$ cat src/rtl/led_bcd_feeder.sv
// Binary-to-BCD feeder for an eight-digit 7-segment display.
// A value is accepted in IDLE and converted by serial double-dabble over
// 27 CONV cycles. All eight display registers are then written in one
// COMMIT cycle. The scanner reads glyph codes combinationally via cs_pointer.
module led_bcd_feeder #(
    parameter int unsigned BLANK_LZ = 1
) (
    input  logic        clk,
    input  logic        rst_n,
    input  logic        in_valid,
    output logic        in_ready,
    input  logic [26:0] in_data,
    input  logic [2:0]  cs_pointer,
    output logic [4:0]  dig_ctrl,
    output logic        upd_pulse
);

    localparam logic [4:0]  GlyphBlank = 5'h10;
    localparam logic [4:0]  GlyphDash  = 5'h11;
    localparam logic [4:0]  GlyphAll   = 5'h1F;
    localparam logic [4:0]  LastStep   = 5'd26;
    localparam logic [26:0] MaxValue   = 27'd99_999_999;

    typedef enum logic [1:0] {StIdle, StConv, StCommit} state_t;

    state_t      state_q, state_d;
    logic [26:0] bin_q;
    logic [31:0] bcd_q;
    logic [31:0] bcd_adj;
    logic [4:0]  cnt_q;
    logic        ovf_q;
    logic [4:0]  disp_q [8];
    logic [4:0]  glyph  [8];
    logic        xfer;

    assign in_ready = (state_q == StIdle);
    assign xfer     = in_valid && in_ready;
    assign dig_ctrl = disp_q[cs_pointer];

    // State register
    always_ff @(posedge clk or negedge rst_n) begin
        if (!rst_n) state_q <= StIdle;
        else        state_q <= state_d;
    end

    // Next-state logic: 27 CONV cycles (counter 0..26), then one COMMIT
    always_comb begin
        state_d = state_q;
        unique case (state_q)
            StIdle:   if (xfer) state_d = StConv;
            StConv:   if (cnt_q == LastStep) state_d = StCommit;
            StCommit: state_d = StIdle;
            default:  state_d = StIdle;
        endcase
    end

    // Double-dabble correction: add 3 to every BCD nibble >= 5
    always_comb begin
        bcd_adj = bcd_q;
        for (int i = 0; i < 8; i++) begin
            if (bcd_q[4*i +: 4] >= 4'd5) bcd_adj[4*i +: 4] = bcd_q[4*i +: 4] + 4'd3;
        end
    end

    // Glyph selection from the finished BCD result, blanking from the top down
    always_comb begin
        logic seen_nz;
        seen_nz = 1'b0;
        for (int i = 7; i >= 0; i--) begin
            if (bcd_q[4*i +: 4] != 4'd0) seen_nz = 1'b1;
            if (ovf_q)                                         glyph[i] = GlyphDash;
            else if (BLANK_LZ != 0 && !seen_nz && i != 0)      glyph[i] = GlyphBlank;
            else                                               glyph[i] = {1'b0, bcd_q[4*i +: 4]};
        end
    end

    // Conversion datapath: load on transfer, one shift step per CONV cycle
    always_ff @(posedge clk or negedge rst_n) begin
        if (!rst_n) begin
            bin_q <= '0;
            bcd_q <= '0;
            cnt_q <= '0;
            ovf_q <= 1'b0;
        end else if (xfer) begin
            bin_q <= in_data;
            bcd_q <= '0;
            cnt_q <= '0;
            ovf_q <= (in_data > MaxValue);
        end else if (state_q == StConv) begin
            bcd_q <= {bcd_adj[30:0], bin_q[26]};
            bin_q <= {bin_q[25:0], 1'b0};
            cnt_q <= cnt_q + 5'd1;
        end
    end

    // Display registers written atomically on the COMMIT edge; lamp test on reset
    always_ff @(posedge clk or negedge rst_n) begin
        if (!rst_n) begin
            upd_pulse <= 1'b0;
            for (int i = 0; i < 8; i++) disp_q[i] <= GlyphAll;
        end else begin
            upd_pulse <= (state_q == StCommit);
            if (state_q == StCommit) begin
                for (int i = 0; i < 8; i++) disp_q[i] <= glyph[i];
            end
        end
    end

endmodule

$ cat config.mk
export PLATFORM = asap7
export DESIGN_NAME = led_bcd_feeder
export DESIGN_NICKNAME = d
export VERILOG_FILES = /design/src/rtl/led_bcd_feeder.sv
export SDC_FILE = /design/constraint.sdc
export NUM_CORES = 1
export LEC_CHECK = 0
export BUFFER_PORTS_ARGS = -buffer_cell BUFx4_ASAP7_75t_R
export CORE_UTILIZATION = 32
export CORNER = TC
export DETAILED_ROUTE_END_ITERATION = 8
export PLACE_DENSITY = 0.6
export RECOVER_POWER = 25
export SYNTH_ARGS = -nofsm -noshare
export SYNTH_HDL_FRONTEND = slang
export SYNTH_SLANG_ARGS = --single-unit
export TNS_END_PERCENT = 50
$ cat constraint.sdc
# times in ps, capacitances in fF
create_clock -name clk -period 310 [get_ports clk]
set_clock_uncertainty 10 [all_clocks]
set_input_delay 31 -clock clk [delete_from_list [all_inputs] [get_ports clk]]
set_output_delay 31 -clock clk [all_outputs]
set_load 0.5 [all_outputs]
# Yosys cells after proc, flatten, opt, wreduce, memory -nomap -nowiden
# Index checks and enable logic that the tools add are counted.
# word_totals
ff_bits,108
in_bits,33
output_inout_bits,7
# classes
add_sub_neg,9
magnitude_cmp,10
n_eq_ne,5
muxes,42
bitwise,1
reduce_logical,11
# ops
cell,count
5-bit 2-to-1 mux,19
32-bit 2-to-1 mux,2
27-bit 2-to-1 mux,2
4-bit by 3-bit greater-or-equal comparator with 1-bit output (second input constant),8
4-bit by 2-bit adder with 4-bit output (second input constant),7
4-bit 2-to-1 mux,7
4-bit nonzero test,7
27-bit > comparator (second input constant),1
5-bit binary-select mux with 3-bit select,1
1-bit 2-to-1 mux,7
5-bit by 1-bit adder with 5-bit output (second input constant),1
5-bit == test (second input constant),1
4-bit greater-or-equal comparator (second input constant),1
2-bit 2-to-1 mux,2
3-bit NOT with 4-bit output,1
2-bit one-hot mux with 2 select lines,1
3-bit by 2-bit adder with 3-bit output (second input constant),1
3-bit 2-to-1 mux,1
2-bit by 1-bit == test with 1-bit output (second input constant),1
2-bit == test (second input constant),1
2-bit zero test,1
2-bit by 1-bit != test with 1-bit output (second input constant),1
2-bit != test (second input constant),1
2-bit AND reduction,1
2 further kinds,2

# Logic depth before layout (Yosys ltp)
# Gate-level depths: netlist of the first run.
# depth
word_depth,10
ltp_mapped,6

# Worst setup path after synthesis of the first run
# OpenSTA, ideal clock, no wires.
# synth_timing
path_type,register to register
start,register state_q[1]
end,register disp_q[34] (netlist bit)
arrival_time_ps,218.1
setup_slack_ps,60.9
stages_incl_launch_ff,7
period_less_slack_ps,249.1
path_cell_list,DFFASRHQNx1 > INVx2 > NAND2x1 > INVx1 > BUFx3 > AND5x2 > AO32x2
# synth_between
elab_chain_len,1
# synth_lines
item,line_no,source
"start, declared",26,"state_t state_q, state_d;"
"start signal, assigned",42,if (!rst_n) state_q <= StIdle;
"start signal, assigned",43,else state_q <= state_d;
2-bit == test,103,if (state_q == StCommit) begin
"end, declared",32,logic [4:0] disp_q [8];
# Every way passes these cells.
# A chain may end at the register's enable or synchronous reset.

# Worst setup path after layout of the first run
# layout_timing
start,register disp_q[26] (netlist bit)
end,output dig_ctrl[1]
# layout_between
elab_chain_len,3
# layout_lines
item,line_no,source
5-bit binary-select mux with 3-bit select,38,assign dig_ctrl = disp_q[cs_pointer];
5-bit 2-to-1 mux (implied by the code) (2 in series),38,
"end, declared",14,"output logic [4:0] dig_ctrl,"
# Every way passes these cells. The select of a mux whose other input is x is not followed.

==> results of run 1 <==
==> path summary, 6_finish.rpt <==
kind                             from     endpoint  slack, ps
min                          in_valid    bcd_q[28]          3
max in group asynchronous       rst_n   disp_q[35]        150
min in group asynchronous       rst_n    disp_q[4]         11
max                        disp_q[26]  dig_ctrl[1]         11
min reg2reg                 bin_q[26]     bcd_q[0]         45
max reg2reg                state_q[0]     bcd_q[7]         31
==> what timing repair did <==
item,CTS,global route
hold buffers,32,0
endpoints found under the setup margin,0,4
setup buffers,0,9
hold endpoints to repair,77,0
==> synth_stat cells, types with 2 or more instances <==
cell         count  area, um2
BUFx6f           2     0.2916
OAI22x1         12      1.750
INVx2            2     0.1166
NAND2x1         34      2.974
AND3x1          26      2.274
AND2x2           3     0.2624
AND4x1          12      1.225
AND4x2           2     0.2333
OA21x2          20      2.041
BUFx2           32      2.333
NOR2x1          20      1.750
OR4x1            3     0.3062
DFFASRHQNx1    108      40.94
BUFx3           11     0.9623
AO32x1          38      4.432
AO21x1          92      8.048
XNOR2x2          7      1.123
INVx1           81      3.543
BUFx4f           2     0.2333
OAI21x1         25      2.916
AOI21x1          8     0.9331
OR2x2            3     0.2624
OR3x1           23      2.012
OA211x2         23      2.683
==> registers in the layout, summed over array words and instances (netlist names) <==
| name | flops |
|---|---|
| ovf_q | 1 |
| bin_q | 27 |
| cnt_q | 5 |
| state_q | 2 |
| upd_pulse | 1 |
| bcd_q | 32 |
| disp_q | 40 |
==> per-layer routing <==
layer | share of wire [%] | wire [um]
M2 | 46 | 796
M3 | 46 | 807
M4 | 7.0 | 122
M5 | 0.86 | 15
M6 | 0 | 0
M7 | 0 | 0
==> final cells by class <==
class / instances / area [um2]
Tap cell: 120 / 3.499
Clock inverter: 5 / 0.7582
Inverter: 83 / 3.660
Clock buffer: 10 / 1.123
Tie cell: 108 / 4.724
Timing Repair Buffer: 106 / 9.798
Sequential cell: 108 / 40.94
Multi-Input combinational cell: 360 / 36.68
Fill cell: 1332 / 162.1
==> report_power, final <==
part	switching [mW]	internal [mW]	total, mW
registers	0.130	0.534	0.664
clock network	0.148	0.0776	0.225
logic	0.390	0.418	0.808
==> metrics by stage <==
| stage | setup TNS (ps) | utilization, % | worst slack, ps |
|---|---|---|---|
| after floorplan | 0 | - | 60.90 |
| after global placement | 0 | 36.57 | 46.62 |
| after detailed placement | 0 | 36.57 | 42.42 |
| after CTS | 0 | 38.17 | 4.069 |
| after global routing | -0.1363 | 38.43 | -0.1363 |
| final | 0 | 38.43 | 10.76 |
==> worst min-delay path, cell delays in order <==
cell	delay (ps)
BUFx4	22
NAND2x1	20
AO32x1	27
==> kinds of logic (layout without fill, tap and decap cells) <==
logic type             Yosys count  count (layout)  share of synthesized area [%]
AO/OA/AOI/OAI                  223             223                          27.67
XOR/XNOR                         7               7                          1.318
other                            1             108                        0.05137
flip-flops                     108             108                          48.08
AND/OR/NAND/NOR                130             130                          14.09
buffers and inverters          130             204                          8.784
==> impl_metrics.toml, run 1 <==
[detailed_routing]
wl_per_cell_um = 1.934
vias_per_cell = 6.887
routed_wl_mm = 1.741
first_pass_iters = 4
drtIter0Drc = 129
postRouteAntennaNets = 0
drc = 0
vias = 6198

[global_routing]
grt_start_max_net_pins = 44
gr-max-usage-layer = "M2"
grt_pass1_vias = 5488
grt_use_m4_pct = 1.689
overflow = 0
use_m2_pct = 17.01
grt_use_total_pct = 6.301
grt_pass1_wl_mm = 2.817
m3_usage_pct = 11.46

[setup_path]
critPathTopFamily = "compound AO/OA/AOI/OAI gates"
worstSetupPathType = "reg -> out"
crit_path_end_kind = "primary output"
path_buf_inv = 1
crit_chain = "NAND2x1 > OA211x2 > AO21x1 > OA21x2 > BUFx4"
crit_slowest_cell = "DFFASRHQNx1"
required_ps = 269
reg2reg_depth = 5
cp.depth = 5
critPathArrivalTime_ps = 258
start_kind = "flip-flop"
critPathMaxStageDelay_ps = 69
cp_max_fo = 2

[placement]
place_area_um2 = 96.29
globalplace.congestion = 0.5246
numPlacedInstances = 844
dpl.hpwl_mm = 1.207
io_buffers = 39

[clocking]
clockBufferDepth = 2
cts_resized = 0
cts_tree = "built"
cts-htree-levels = 3
cts_sinks = 108
numCtsBuffers = 9
clk-insertion-delay-late_ps = 68
clk_pin_slew_ps = 37
root_buffer = "BUFx4"

[power]
p_leak_nw = 69.29
vdd_ir_drop_max_uv = 4810
power_mw = 1.698
p_per_area_nw_per_um2 = 16780

[logic_synthesis]
synth.avg_cell_area_um2 = 0.1421
async_flop_share_pct = 100.0
yosysSeqAreaShare_pct = 48.08
synth_ff_type = "DFFASRHQNx1"
yosysUniqueCellTypes = 34
synthCells = 599
syn_area_um2 = 85.15
ys_warn_count = 1
ys_ff_latch = 108

[run_status]
status = "complete, no violations"

[floorplanning]
rows = 60
die_w_um = 18.31
core-area_um2 = 263.3
ios = 40
dieArea_um2 = 335.3
die_h_um = 18.31
initial_core_util_pct = 32.34

[job]
cap_violations = 0

[sta]
rsz0062_at_grt = "yes"
maxSlewViolCount = 0
max-slew-margin-rel_pct = 34.86
setup_viol = 0
post-route-period-util_pct = 96.53
tightestPinTransition_ps = 208.4
finalCriticalPeriod_ps = 299.2
hold_viol = 0
whs_ps = 3.143
max_clock_freq_mhz = 3342

[worst_hold_path]
min_path_cells = 3
hold_path_class = "in -> reg"

[final_layout]
synthToLayoutAreaGrowth_pct = 18.84
n_antenna_cell = 0
final_cell_mix = "DFFASRHQNx1 (108), TIEHIx1 (108), AO21x1 (92)"
final_area_um2 = 101.2
post_route_cells_drive_above_1_share_pct = 24.10
final_cells = 900
fin_nets = 809
(Power assumes the default switching activity.)
==> run 2: changes to the inputs <==
--- a/config.mk
+++ b/config.mk
@@ -8,8 +8,9 @@
 export BUFFER_PORTS_ARGS = -buffer_cell BUFx4_ASAP7_75t_R
 export CORE_UTILIZATION = 32
 export CORNER = TC
+export CTS_BUF_LIST = BUFx4_ASAP7_75t_R BUFx8_ASAP7_75t_R
 export DETAILED_ROUTE_END_ITERATION = 8
-export PLACE_DENSITY = 0.6
+export PLACE_DENSITY = 0.61
 export RECOVER_POWER = 25
 export SYNTH_ARGS = -nofsm -noshare
 export SYNTH_HDL_FRONTEND = slang
==> constraint.sdc (replaced) <==
# times in ps, capacitances in fF
create_clock -name clk -period 255 [get_ports clk]
set_clock_uncertainty 10 [all_clocks]
set_input_delay 25.5 -clock clk [delete_from_list [all_inputs] [get_ports clk]]
set_output_delay 25.5 -clock clk [all_outputs]
set_load 0.5 [all_outputs]
==> run 2 against run 1 <==
  * The run now ends with setup timing unresolved
  * Non-clock buffer count increased by 40
  * Die area unchanged
  * Worst hold slack got worse by 1.3 ps
  * Sequential share of layout area decreased by 1.6 points
  * Core utilization increased by 1.6 points
  * Largest power group unchanged
  * Combinational power increased by 34%
  * Clock power increased by 20%
  * Critical path depth unchanged
  * Via count increased by 2.8%
  * Final area increased by 4.1%
  * Power increased by 26%
==> impl_metrics.toml, run 2 (synthesis gave the netlist of run 1 again) <==
[floorplanning]
initial_core_util_pct = 32.34
ios = 40
rows = 60
core-area_um2 = 263.3
dieArea_um2 = 335.3
die_w_um = 18.31
die_h_um = 18.31

[run_status]
violations = "setup timing"
status = "finished with violations"

[global_routing]
grt_use_m4_pct = 1.746
grt_pass1_vias = 5594
gr-max-usage-layer = "M2"
grt_start_max_net_pins = 58
overflow = 0
grt_use_total_pct = 6.349
m3_usage_pct = 11.85
grt_pass1_wl_mm = 2.856
use_m2_pct = 16.62

[sta]
setup_viol = 7
hold_viol = 0
maxSlewViolCount = 0
finalCriticalPeriod_ps = 286.8
post-route-period-util_pct = 112.5
max-slew-margin-rel_pct = 11.59
tightestPinTransition_ps = 282.9
fin_tns_setup_ps = -150.6
setup_slack_ps = -31.81
max_clock_freq_mhz = 3487
rsz0062_at_grt = "yes"

[detailed_routing]
vias_per_cell = 6.763
drtIter0Drc = 239
drc = 0
first_pass_iters = 3
wl_per_cell_um = 1.882
postRouteAntennaNets = 0
vias = 6371
routed_wl_mm = 1.773

[final_layout]
fin_nets = 850
final_util_pct = 40.00
final_cell_mix = "DFFASRHQNx1 (108), TIEHIx1 (108), AO21x1 (92)"
n_antenna_cell = 0
final_cells = 942
regMostFlops = "disp_q"
fill_cells = 1326
final_area_um2 = 105.3
biggestRegsByFlops = "disp_q x40, bcd_q x32, bin_q x27"
largest_register_ffs = 40
post_route_cells_drive_above_1_share_pct = 28.22
synthToLayoutAreaGrowth_pct = 23.70

[clocking]
clk_pin_slew_ps = 34
clk-insertion-delay-late_ps = 68
cts_sinks = 108
clockBufferDepth = 2
numCtsBuffers = 9
cts-htree-levels = 3
cts_tree = "built"
root_buffer = "BUFx4"

[power]
sequentialPowerShare_pct = 36.7
vdd_ir_drop_max_uv = 5230
clockPowerShare_pct = 12.6
switching_share_pct = 38.87
p_int_mw = 1.306
power_frac_comb_pct = 50.6
power_mw = 2.136
p_leak_nw = 77.53
p_per_area_nw_per_um2 = 20280
p_switching_mw = 0.8303

[placement]
numPlacedInstances = 868
globalplace.congestion = 0.5281
dpl.hpwl_mm = 1.200
io_buffers = 39
place_area_um2 = 98.74

[setup_path]
worstSetupPathType = "reg -> out"
cp_max_fo = 2
critPathArrivalTime_ps = 251
start_kind = "flip-flop"
crit_path_end_kind = "primary output"
required_ps = 220
reg2reg_depth = 7

[worst_hold_path]
min_path_cells = 4
hold_path_class = "in -> reg"

[job]
cap_violations = 0
==> run 2: cell types whose count changed in the layout (fill, tap and decap cells not counted), sizes merged <==
cell	previous run	this run
AND2	4	5
BUF	116	156
CKINVDC	1	0
INV	87	89
==> run 2: worst max-delay path, stage by stage (launching register included) <==
cell	delay, ps
DFFASRHQNx1	68
NAND2x1	10
OA211x2	37
AO21x1	25
OA21x2	26
BUFx6f	16
==> run 2: metrics by stage <==
stage,setup slack [ps],hold slack [ps]
after CTS,-34.99,0.4123
after global routing,-42.92,0.03331
final,-31.81,1.892
after global placement,8.902,34.09
after floorplan,5.901,-11.17
after detailed placement,8.699,34.04
==> run 2: path summary, 6_finish.rpt <==
check,startpoint,to,slack [ps]
min in group asynchronous,rst_n,bcd_q[11],19
worst max-delay path,disp_q[26],dig_ctrl[1],-32
max in group asynchronous,rst_n,bin_q[15],102
worst min-delay path,in_data[14],bin_q[14],2
worst min register to register,disp_q[7],disp_q[7],46
worst max register to register,state_q[1],bin_q[0],-3
==> run 2: area by class of cell <==
cell class                 count  area (um2)  area share (%)
clock buffer                  10       1.094           1.038
clock inverter                 6      0.5832          0.5537
inverter                      83       3.689           3.502
multi-input combinational    361       36.93           35.06
sequential                   108       40.94           38.87
tap                          120       3.499           3.322
tie                          108       4.724           4.485
timing repair buffer         146       13.87           13.16
==> run 2: per-layer routing <==
metal / routed length [um] / vias up
M1: - / 2427
M2: 774 / 3645
M3: 844 / 284
M4: 136 / 15
M5: 18 / 0
M6: 0 / 0
M7: 0 / -
==> run 2: what timing repair did <==
action                                 4_1_cts  5_1_grt
endpoints found under the hold margin       51        5
cloned                                       0        1
hold buffers                                34        5
setup buffers                               13        6
pin swaps                                   23       15
setup endpoints to repair                    6       21
resized for setup                           13        6
==> run 2: power groups by stage <==
| stage | clock network [mW] | registers [mW] | logic [mW] |
|---|---|---|---|
| after floorplan | 0 | 0.794 | 0.851 |
| after global placement | 0 | 0.801 | 1.03 |
| after detailed placement | 0 | 0.803 | 1.03 |
| after CTS | 0.273 | 0.785 | 1.07 |
| after global routing | 0.288 | 0.798 | 1.14 |
| final | 0.270 | 0.785 | 1.08 |
==> run 3: changes to the inputs <==
--- a/config.mk
+++ b/config.mk
@@ -10,7 +10,7 @@
 export CORNER = TC
 export CTS_BUF_LIST = BUFx4_ASAP7_75t_R BUFx8_ASAP7_75t_R
 export DETAILED_ROUTE_END_ITERATION = 8
-export PLACE_DENSITY = 0.61
+export PLACE_DENSITY = 0.6
 export RECOVER_POWER = 25
 export SYNTH_ARGS = -nofsm -noshare
 export SYNTH_HDL_FRONTEND = slang
==> constraint.sdc (replaced) <==
# times in ps, capacitances in fF
create_clock -name clk -period 320 [get_ports clk]
set_clock_uncertainty 10 [all_clocks]
set_input_delay 32 -clock clk [delete_from_list [all_inputs] [get_ports clk]]
set_output_delay 32 -clock clk [all_outputs]
set_load 0.5 [all_outputs]
==> run 3 against run 2 <==
  * The flow now finishes without violations
  * Largest cell class unchanged
  * Final area down 5.6%
  * Clock-buffer cell count unchanged
  * Sequential power is 16% lower
  * Sequential share of layout area increased by 2.3 points
  * Clock power is 21% lower
  * Power down 24%
  * First-iteration DRC count up 14%
==> impl_metrics.toml, run 3 (synthesis gave the netlist of run 1 again) <==
[sta]
rsz0062_at_grt = "no"
fin_tns_setup_ps = 0
post-route-period-util_pct = 96.64
maxSlewViolCount = 0
whs_ps = 3.420
setup_viol = 0
tightestPinTransition_ps = 262.4
finalCriticalPeriod_ps = 309.3
max-slew-margin-rel_pct = 17.99
max_clock_freq_mhz = 3234
hold_viol = 0

[detailed_routing]
vias_per_cell = 6.846
postRouteAntennaNets = 0
wl_per_cell_um = 1.939
routed_wl_mm = 1.716
vias = 6059
first_pass_iters = 4
drtIter0Drc = 272
drc = 0

[setup_path]
worstSetupPathType = "reg -> out"
reg2reg_from = "state_q[1]"
required_ps = 278
critPathTopFamily = "flip-flops"
path_buf_inv = 2
crit_slowest_cell = "DFFASRHQNx1"
cp_max_fo = 50
start_kind = "flip-flop"
crit_chain = "BUFx6f > AND2x2 > BUFx4"
critPathArrivalTime_ps = 267
reg2reg_depth = 5
critPathMaxStageDelay_ps = 73
r2r_end = "bin_q[2]"
crit_path_end_kind = "primary output"
r2r_slack_ps = 37

[clocking]
clk_pin_slew_ps = 32
root_buffer = "BUFx4"
clk-insertion-delay-late_ps = 67
cts_sinks = 108
cts_resized = 0
clockBufferDepth = 2
numCtsBuffers = 9
cts_setup_buffers = 0
cts-htree-levels = 3
cts_hold_buffers = 31
cts_tree = "built"

[final_layout]
regMostFlops = "disp_q"
final_cell_mix = "DFFASRHQNx1 (108), TIEHIx1 (108), AO21x1 (92)"
fill_cells = 1279
largest_register_ffs = 40
biggestRegsByFlops = "disp_q x40, bcd_q x32, bin_q x27"
n_antenna_cell = 0
synthToLayoutAreaGrowth_pct = 16.75
post_route_cells_drive_above_1_share_pct = 22.61
fin_nets = 793

[power]
p_leak_nw = 66.31
vdd_ir_drop_max_uv = 4189
p_per_area_nw_per_um2 = 16260

[global_routing]
grt_start_max_net_pins = 51
grt_pass1_wl_mm = 2.802
grt_use_total_pct = 6.243
overflow = 0
grt_pass1_vias = 5480

[worst_hold_path]
min_to = "bcd_q[24]"
hold_path_class = "in -> reg"
min_path_cells = 3
min_from = "in_valid"

[floorplanning]
initial_core_util_pct = 32.34
die_h_um = 18.31
die_w_um = 18.31
ios = 40
rows = 60
dieArea_um2 = 335.3
core-area_um2 = 263.3

[run_status]
status = "complete, no violations"

[placement]
io_buffers = 39
dpl.hpwl_mm = 1.177
globalplace.congestion = 0.5243

[job]
cap_violations = 0
==> run 3: cell types whose count changed in the layout (fill, tap and decap cells not counted), moves of 2 or more <==
cell,before,now
BUFx3,49,13
BUFx6f,20,5
BUFx2,42,34
BUFx4,42,47
BUFx4f,2,0
==> run 3: stage by stage <==
step	cells	total power [mW]	util, %	setup WS, ps	area (um2)
floorplan	706	1.310	-	70.90	89.83
finish	885	1.616	37.75	10.74	99.41
global placement	838	1.404	36.32	53.49	95.64
detailed placement	838	1.408	36.32	54.70	95.64
global route	885	1.685	37.75	4.161	99.41
CTS	885	1.622	37.82	12.53	99.58
==> run 3: how the worst max path moves through the flow <==
stage / end / slack, ps / start / cells past startpoint
floorplan: disp_q[34] / 71 / state_q[1] / 6
global placement: bin_q[5] / 53 / state_q[1] / 5
detailed placement: bin_q[5] / 55 / state_q[1] / 5
CTS: dig_ctrl[2] / 13 / disp_q[2] / 5
global route: in_ready / 4 / state_q[1] / 3
finish: in_ready / 11 / state_q[1] / 3
==> run 3: worst reg2reg max path, delay by kind of cell (launching register included) <==
kind	cells	stage delay [ps]
buf+inv	2	74
simple gates	1	63
compound gates	2	48
flops	1	71
==> run 3: report_power, final <==
group	switching, mW	internal, mW	leakage (nW)
clock	0.142	0.0725	2.03
sequential	0.144	0.518	16.8
combinational	0.356	0.385	47.5
total	0.641	0.975	66.3
==> run 3: layer usage <==
metal / up-vias / track usage, % / wire [um]
M1: 2312 / - / -
M2: 3451 / 16.59 / 763
M3: 279 / 11.43 / 801
M4: 17 / 1.654 / 129
M5: 0 / 1.092 / 21
M6: 0 / 0 / 0
M7: - / 0 / 0
==> run 3: final cells by class <==
class	instances	area (um2)	area share [%]
clock buffer	10	1.094	1.100
multi-input combinational	360	36.68	36.90
tie	108	4.724	4.752
tap	120	3.499	3.520
inverter	83	3.660	3.681
clock inverter	6	0.5832	0.5867
sequential	108	40.94	41.19
timing repair buffer	90	8.223	8.272
